===== src/rtl/ppa_pkg.sv =====
// Shared widths and the stage-1 payload type for the shared approximate adder.
package ppa_pkg;

  localparam int WIDTH    = 16;
  localparam int APPROX_K = 8;
  localparam int NUM_REQ  = 4;
  localparam int ID_W     = $clog2(NUM_REQ);

  typedef struct packed {
    logic [ID_W-1:0]  id;
    logic [WIDTH-1:0] a;
    logic [WIDTH-1:0] b;
    logic             cin;
    logic             exact;
  } s1_pld_t;

endpackage


===== src/rtl/bk_approx_core.sv =====
// Combinational adder: approximate sum (low carries truncated to one bit of
// look-back below APPROX_K, Brent-Kung prefix above it) alongside the exact sum.
module bk_approx_core
  import ppa_pkg::*;
#(
  parameter int WIDTH    = ppa_pkg::WIDTH,
  parameter int APPROX_K = ppa_pkg::APPROX_K
)(
  input  logic [WIDTH-1:0] a_i,
  input  logic [WIDTH-1:0] b_i,
  input  logic             cin_i,
  output logic [WIDTH-1:0] approx_sum_o,
  output logic             approx_cout_o,
  output logic [WIDTH-1:0] exact_sum_o,
  output logic             exact_cout_o
);

  localparam int N  = WIDTH - APPROX_K;
  localparam int LG = (N > 1) ? $clog2(N) : 0;

  logic [WIDTH-1:0] p, g;
  logic [N-1:0]     gg, pp;
  logic [WIDTH:0]   c;

  assign p = a_i ^ b_i;
  assign g = a_i & b_i;

  always_comb begin
    gg = g[WIDTH-1:APPROX_K];
    pp = p[WIDTH-1:APPROX_K];
    // Fold the restart carry (g[K-1]) into the lowest prefix node.
    gg[0] = g[APPROX_K] | (p[APPROX_K] & g[APPROX_K-1]);
    for (int d = 0; d < LG; d++) begin
      for (int i = 0; i < N; i++) begin
        if (i >= (1 << d) && ((i + 1) % (2 << d)) == 0) begin
          gg[i] = gg[i] | (pp[i] & gg[i - (1 << d)]);
          pp[i] = pp[i] & pp[i - (1 << d)];
        end
      end
    end
    for (int d = LG - 2; d >= 0; d--) begin
      for (int i = 0; i < N; i++) begin
        if (i >= (3 << d) - 1 && ((i + 1) % (2 << d)) == (1 << d)) begin
          gg[i] = gg[i] | (pp[i] & gg[i - (1 << d)]);
          pp[i] = pp[i] & pp[i - (1 << d)];
        end
      end
    end
    c = '0;
    for (int j = 1; j <= APPROX_K; j++) c[j] = g[j-1];
    for (int i = 0; i < N; i++) c[APPROX_K+i+1] = gg[i];
  end

  assign approx_sum_o  = p ^ c[WIDTH-1:0];
  assign approx_cout_o = c[WIDTH];

  assign {exact_cout_o, exact_sum_o} = {1'b0, a_i} + {1'b0, b_i} + {{WIDTH{1'b0}}, cin_i};

endmodule


===== src/rtl/ppa_adder_arbiter.sv =====
// Round-robin front end and two-stage valid/ready pipeline around one shared
// approximate adder, with a saturating count of approximate-result errors.
module ppa_adder_arbiter
  import ppa_pkg::*;
#(
  parameter int  NUM_REQ  = ppa_pkg::NUM_REQ,
  parameter int  WIDTH    = ppa_pkg::WIDTH,
  parameter int  APPROX_K = ppa_pkg::APPROX_K,
  localparam int ID_W     = $clog2(NUM_REQ)
)(
  input  logic                     clk,
  input  logic                     rst,
  input  logic [NUM_REQ-1:0]       req_valid_i,
  output logic [NUM_REQ-1:0]       req_ready_o,
  input  logic [NUM_REQ*WIDTH-1:0] req_a_i,
  input  logic [NUM_REQ*WIDTH-1:0] req_b_i,
  input  logic [NUM_REQ-1:0]       req_cin_i,
  input  logic [NUM_REQ-1:0]       req_exact_i,
  output logic                     rsp_valid_o,
  input  logic                     rsp_ready_i,
  output logic [ID_W-1:0]          rsp_id_o,
  output logic [WIDTH-1:0]         rsp_sum_o,
  output logic                     rsp_cout_o,
  output logic                     rsp_err_o,
  input  logic                     err_clr_i,
  output logic [15:0]              err_count_o
);

  s1_pld_t          s1_q, s1_d;
  logic             s1_vld_q, s1_vld_d;
  logic [ID_W-1:0]  ptr_q, ptr_d;
  logic             rsp_valid_q, rsp_valid_d;
  logic [ID_W-1:0]  rsp_id_q, rsp_id_d;
  logic [WIDTH-1:0] rsp_sum_q, rsp_sum_d;
  logic             rsp_cout_q, rsp_cout_d;
  logic             rsp_err_q, rsp_err_d;
  logic [15:0]      err_cnt_q, err_cnt_d;

  logic [ID_W-1:0]  gnt_id;
  logic             gnt_any, s2_load, s1_load, accept, core_err, err_inc;
  logic [WIDTH-1:0] a_sum, e_sum;
  logic             a_cout, e_cout;

  // Search starts one past the last winner so every requester gets a turn.
  always_comb begin
    gnt_id  = '0;
    gnt_any = 1'b0;
    for (int k = 1; k <= NUM_REQ; k++) begin
      if (!gnt_any && req_valid_i[(int'(ptr_q) + k) % NUM_REQ]) begin
        gnt_any = 1'b1;
        gnt_id  = ID_W'((int'(ptr_q) + k) % NUM_REQ);
      end
    end
  end

  assign s2_load     = !rsp_valid_q || rsp_ready_i;
  assign s1_load     = !s1_vld_q || s2_load;
  assign accept      = gnt_any && s1_load && !rst;
  assign req_ready_o = {{(NUM_REQ-1){1'b0}}, accept} << gnt_id;

  // Approximate ops run the core at cin=0 so its exact output is the error reference.
  bk_approx_core #(.WIDTH(WIDTH), .APPROX_K(APPROX_K)) u_core (
    .a_i          (s1_q.a),
    .b_i          (s1_q.b),
    .cin_i        (s1_q.exact & s1_q.cin),
    .approx_sum_o (a_sum),
    .approx_cout_o(a_cout),
    .exact_sum_o  (e_sum),
    .exact_cout_o (e_cout)
  );

  assign core_err = !s1_q.exact && ({a_cout, a_sum} != {e_cout, e_sum});
  assign err_inc  = s2_load && s1_vld_q && core_err;

  always_comb begin
    s1_d        = s1_q;
    s1_vld_d    = s1_vld_q;
    ptr_d       = ptr_q;
    rsp_valid_d = rsp_valid_q;
    rsp_id_d    = rsp_id_q;
    rsp_sum_d   = rsp_sum_q;
    rsp_cout_d  = rsp_cout_q;
    rsp_err_d   = rsp_err_q;
    err_cnt_d   = err_cnt_q;
    if (s2_load) begin
      rsp_valid_d = s1_vld_q;
      if (s1_vld_q) begin
        rsp_id_d   = s1_q.id;
        rsp_sum_d  = s1_q.exact ? e_sum : a_sum;
        rsp_cout_d = s1_q.exact ? e_cout : a_cout;
        rsp_err_d  = core_err;
      end
    end
    if (s1_load) begin
      s1_vld_d = accept;
      if (accept) begin
        s1_d.id    = gnt_id;
        s1_d.a     = req_a_i[gnt_id*WIDTH +: WIDTH];
        s1_d.b     = req_b_i[gnt_id*WIDTH +: WIDTH];
        s1_d.cin   = req_cin_i[gnt_id];
        s1_d.exact = req_exact_i[gnt_id];
        ptr_d      = gnt_id;
      end
    end
    if (err_clr_i) err_cnt_d = '0;
    else if (err_inc && err_cnt_q != 16'hFFFF) err_cnt_d = err_cnt_q + 16'd1;
  end

  always_ff @(posedge clk or posedge rst) begin
    if (rst) begin
      s1_q        <= '0;
      s1_vld_q    <= 1'b0;
      ptr_q       <= ID_W'(NUM_REQ - 1);
      rsp_valid_q <= 1'b0;
      rsp_id_q    <= '0;
      rsp_sum_q   <= '0;
      rsp_cout_q  <= 1'b0;
      rsp_err_q   <= 1'b0;
      err_cnt_q   <= '0;
    end else begin
      s1_q        <= s1_d;
      s1_vld_q    <= s1_vld_d;
      ptr_q       <= ptr_d;
      rsp_valid_q <= rsp_valid_d;
      rsp_id_q    <= rsp_id_d;
      rsp_sum_q   <= rsp_sum_d;
      rsp_cout_q  <= rsp_cout_d;
      rsp_err_q   <= rsp_err_d;
      err_cnt_q   <= err_cnt_d;
    end
  end

  assign rsp_valid_o = rsp_valid_q;
  assign rsp_id_o    = rsp_id_q;
  assign rsp_sum_o   = rsp_sum_q;
  assign rsp_cout_o  = rsp_cout_q;
  assign rsp_err_o   = rsp_err_q;
  assign err_count_o = err_cnt_q;

endmodule


===== config.mk =====
export PLATFORM = asap7
export DESIGN_NAME = ppa_adder_arbiter
export DESIGN_NICKNAME = d
export VERILOG_FILES = /design/src/rtl/ppa_pkg.sv /design/src/rtl/bk_approx_core.sv /design/src/rtl/ppa_adder_arbiter.sv
export SDC_FILE = /design/constraint.sdc
export NUM_CORES = 1
export LEC_CHECK = 0
export BUFFER_PORTS_ARGS = -buffer_cell BUFx2_ASAP7_75t_R
export CAP_MARGIN = 25
export CORE_MARGIN = 2.5
export CORE_UTILIZATION = 54
export CORNER = TC
export DETAILED_ROUTE_END_ITERATION = 8
export PLACE_DENSITY = 0.83
export SETUP_SLACK_MARGIN = 15.0
export SKIP_LAST_GASP = 1
export SLEW_MARGIN = 20
export SYNTH_ARGS = -nofsm -noshare
export SYNTH_HDL_FRONTEND = slang
export SYNTH_SLANG_ARGS = --single-unit

===== constraint.sdc =====
# times in ps, capacitances in fF
create_clock -name clk -period 660 [get_ports clk]
set_input_delay 33 -clock clk [delete_from_list [all_inputs] [get_ports clk]]
set_output_delay 33 -clock clk [all_outputs]
set_load 10 [all_outputs]

==> qor.txt <==
Launching element type of the critical path - flip-flop
Signal arrival time at the worst endpoint - 550 ps
Cell chosen for the clock root - BUFx4_ASAP7_75t_R
Die width - 17.7 µm
Largest net degree at the start of global routing - 76
Register bit count reported by yosys - 76
Number of failing setup endpoints in the final timing report - 0
Average routed wire per standard cell - 2.08 µm
Vias per cell - 6.79
RSZ-0062 raised after global routing - false
Classification of the worst setup path - reg2reg
Capturing element type of the critical path - flip-flop
Number of max-slew violations in the final report - 0
Worst clock skew - 4.40 ps
Main synth FF type - DFFASRHQNx1_ASAP7_75t_R
Violation count after the first detailed-routing iteration - 148
Max layer used - M5
Vertical die dimension - 17.7 µm
Latest clock arrival within the worst-skew pair - 64 ps
GP Congestion - 0.549
Register-to-Register Setup Slack - 156 ps
Vias post-DR - 6963
Endpoint of the worst hold-timing path - s1_q[14]$_DFFE_PP0P_
Achievable frequency - 1.98 GHz
Worst hold start - req_b_i[60]
Cell row count - 46
Largest area contributor in the netlist - DFFASRHQNx1_ASAP7_75t_R
Remaining max-slew budget at the tightest pin - 0.320
Min-Delay Path Depth - 4
Family with the most delay on the worst path - compound AO/OA/AOI/OAI gates
Worst r2r dst - err_count_o[9]$_DFFE_PP0P_
Crit path max-delay cell type - DFFASRHQNx1_ASAP7_75t_R
Antenna-violating nets left - 0
Global-route wire length before repair - 3.24 mm
Total design power - 881 µW
Syn avg cell area - 0.127 µm²
Dpl cells - 1000
Power density relative to cell area - 8270 nW/µm²
Number of global-route vias before repair - 6273
Data required, critical path - 706 ps
Clock tree from TritonCTS - built
Wirelength, routed - 2.14 mm
Hold WC Path Type - in2reg
Distinct cell type count of the synthesized netlist - 39
Post-route M2 wirelength - 705 µm
Number of nets in the final layout - 1079
Clock Sinks - 76
Maximum vdd drop - 0.00239 V
GRT Util Overall - 0.0816
Quantity of gates resized following cts - 0
Fraction of final layout cells sized beyond drive strength 1 - 0.478
Final instance count without filler cells - 1025
Port-buffer cells - 184
Ratio of final minimum period to clock period - 0.764
Leakage power - 76.8 nW
Peak fanout along the critical path - 18
Wire length on M4 - 419 µm
Actual slew at the worst max-slew pin - 218 ps
Fill cell total of the finished layout - 898
Final Hold Viols - 0
FFs w/ async S/R, synth - 1.00
WL M3 - 860 µm
Antenna diodes - 0
Area overhead of the layout relative to synthesis - 23.0%
Effective utilization at floorplan - 0.554
Worst flop-to-flop path startpoint - s1_q[0]$_DFFE_PP0P_
Number of top-level pins - 185
Outcome - completed
Clock slew at the register clock pins of the worst setup and hold paths - 26 ps
Max-Cap Viols - 0
Number of buffers on the longest clock path - 2
Total standard cell area after synthesis - 86.6 µm²
Placeable core region - 156 µm²
Area fraction of the dominant cell type after synthesis - 0.333
Iteration count of the initial detailed-routing pass - 4
Seq/Total Area, Yosys - 0.333
Yosys synthesis warning count - 1
Worst reg2reg path depth - 12
Leading cell type in the layout, fill and taps excluded - BUFx2_ASAP7_75t_R
Setup total negative slack - 0 ps
Number of buffers inserted during clock tree synthesis - 9
CP bufs+invs - 1
Most frequent cells in the layout - BUFx2_ASAP7_75t_R (190), AND2x2_ASAP7_75t_R (96), AO21x1_ASAP7_75t_R (87)
Largest stage delay on the critical path - 58 ps
DRC violation count after routing - 0
Min Tclk post-route - 504 ps
Top area cells in the synthesized netlist - DFFASRHQNx1_ASAP7_75t_R (33%), AND2x2_ASAP7_75t_R (9.7%), AO21x1_ASAP7_75t_R (8.9%)
HPWL after DPL - 1.77 mm
Instance count of the mapped netlist - 683
Area of the die - 312 µm²
Overflow left after global routing - 0
Count of H-tree levels built during CTS - 3
Critical path, cell by cell - BUFx3 > OR2x2 > FAx1 > FAx1 > MAJx2 > OA21x2 > AO21x1 > AND3x1 > OA211x2 > AO21x1 > OR4x2 > AOI211x1
## where the power goes
group	leakage, nW	switching, mW	internal, mW
Combinational	61.9	0.292	0.269
Sequential	12.9	0.0529	0.179
Clock	2.04	0.0519	0.0358
## timing repair
| action | in CTS | in global routing |
|---|---|---|
| setup buffers | 0 | 0 |
| hold buffers | 6 | 0 |
| endpoints found under the setup margin | 0 | 0 |
| hold endpoints to repair | 4 | 0 |
## area by class of cell
type	count	area (µm²)	area share
tap	92	2.68	0.0252
inverter	72	3.16	0.0297
clock inverter	6	0.758	0.00712
sequential	76	28.8	0.270
clock buffer	10	1.12	0.0105
multi-input combinational	496	51.7	0.485
timing repair buffer	197	15.0	0.141
tie	76	3.32	0.0312
## worst max path at each step
stage,startpoint,endpoint,cells past startpoint
after floorplan,rst,req_ready_o[0],6
after global placement,s1_q[0]$_DFFE_PP0P_,err_count_o[9]$_DFFE_PP0P_,12
after detailed placement,s1_q[0]$_DFFE_PP0P_,err_count_o[9]$_DFFE_PP0P_,12
after CTS,s1_q[0]$_DFFE_PP0P_,err_count_o[9]$_DFFE_PP0P_,12
after global routing,s1_q[0]$_DFFE_PP0P_,err_count_o[9]$_DFFE_PP0P_,12
final,s1_q[0]$_DFFE_PP0P_,err_count_o[9]$_DFFE_PP0P_,12
## kinds of logic (layout without fill, tap and decap cells)
group           count (synthesis)  in the layout  synth area share
compound gates                214            214             0.269
xor+xnor                       24             24            0.0444
fa+ha+maj                      19             19            0.0347
buf+inv                       110            285            0.0705
flops                          76             76             0.333
other cells                     1             76          0.000505
simple gates                  239            239             0.248
## registers in the layout, indices dropped and copies added (netlist names)
name / count
rsp_sum_o: 16
rsp_err_o: 1
s1_vld_q: 1
s1_q: 36
rsp_id_o: 2
err_count_o: 16
rsp_valid_o: 1
ptr_q: 2
rsp_cout_o: 1
## synthesized netlist by cell type (4+ instances only)
master / number
OR3x1_ASAP7_75t_R: 41
OA22x2_ASAP7_75t_R: 4
BUFx2_ASAP7_75t_R: 35
AO21x1_ASAP7_75t_R: 88
INVx1_ASAP7_75t_R: 72
OR4x2_ASAP7_75t_R: 6
AOI22x1_ASAP7_75t_R: 12
AOI21x1_ASAP7_75t_R: 4
XOR2x2_ASAP7_75t_R: 10
OR2x2_ASAP7_75t_R: 17
DFFASRHQNx1_ASAP7_75t_R: 76
OA31x2_ASAP7_75t_R: 4
FAx1_ASAP7_75t_R: 7
OR4x1_ASAP7_75t_R: 5
OA222x2_ASAP7_75t_R: 4
NAND2x1_ASAP7_75t_R: 17
AND2x2_ASAP7_75t_R: 96
OA211x2_ASAP7_75t_R: 14
MAJx2_ASAP7_75t_R: 12
XNOR2x2_ASAP7_75t_R: 14
OA21x2_ASAP7_75t_R: 45
AO32x1_ASAP7_75t_R: 4
NOR2x1_ASAP7_75t_R: 33
OAI21x1_ASAP7_75t_R: 26
AND3x1_ASAP7_75t_R: 15
## tightest hold or removal path, delay by kind of cell
kind            cells  cell delay [ps]
compound gates      3               38
buf+inv             1               15
## through the flow
stage                util  hold WS [ps]  area [µm²]  worst slack (ps)
global placement    0.662          34.9         103               161
CTS                 0.677          2.26         106               157
finish              0.682          3.94         107               156
detailed placement  0.662          35.0         103               155
global route        0.682         0.691         107               142
floorplan               -          54.3        89.9               161
## metal layers
layer	GRT usage	up-vias
M2	0.165	3586
M4	0.0697	124
M5	0.0375	0
M3	0.135	529
M7	0	-
M1	-	2724
M6	0	0
(Power assumes the default switching activity.)
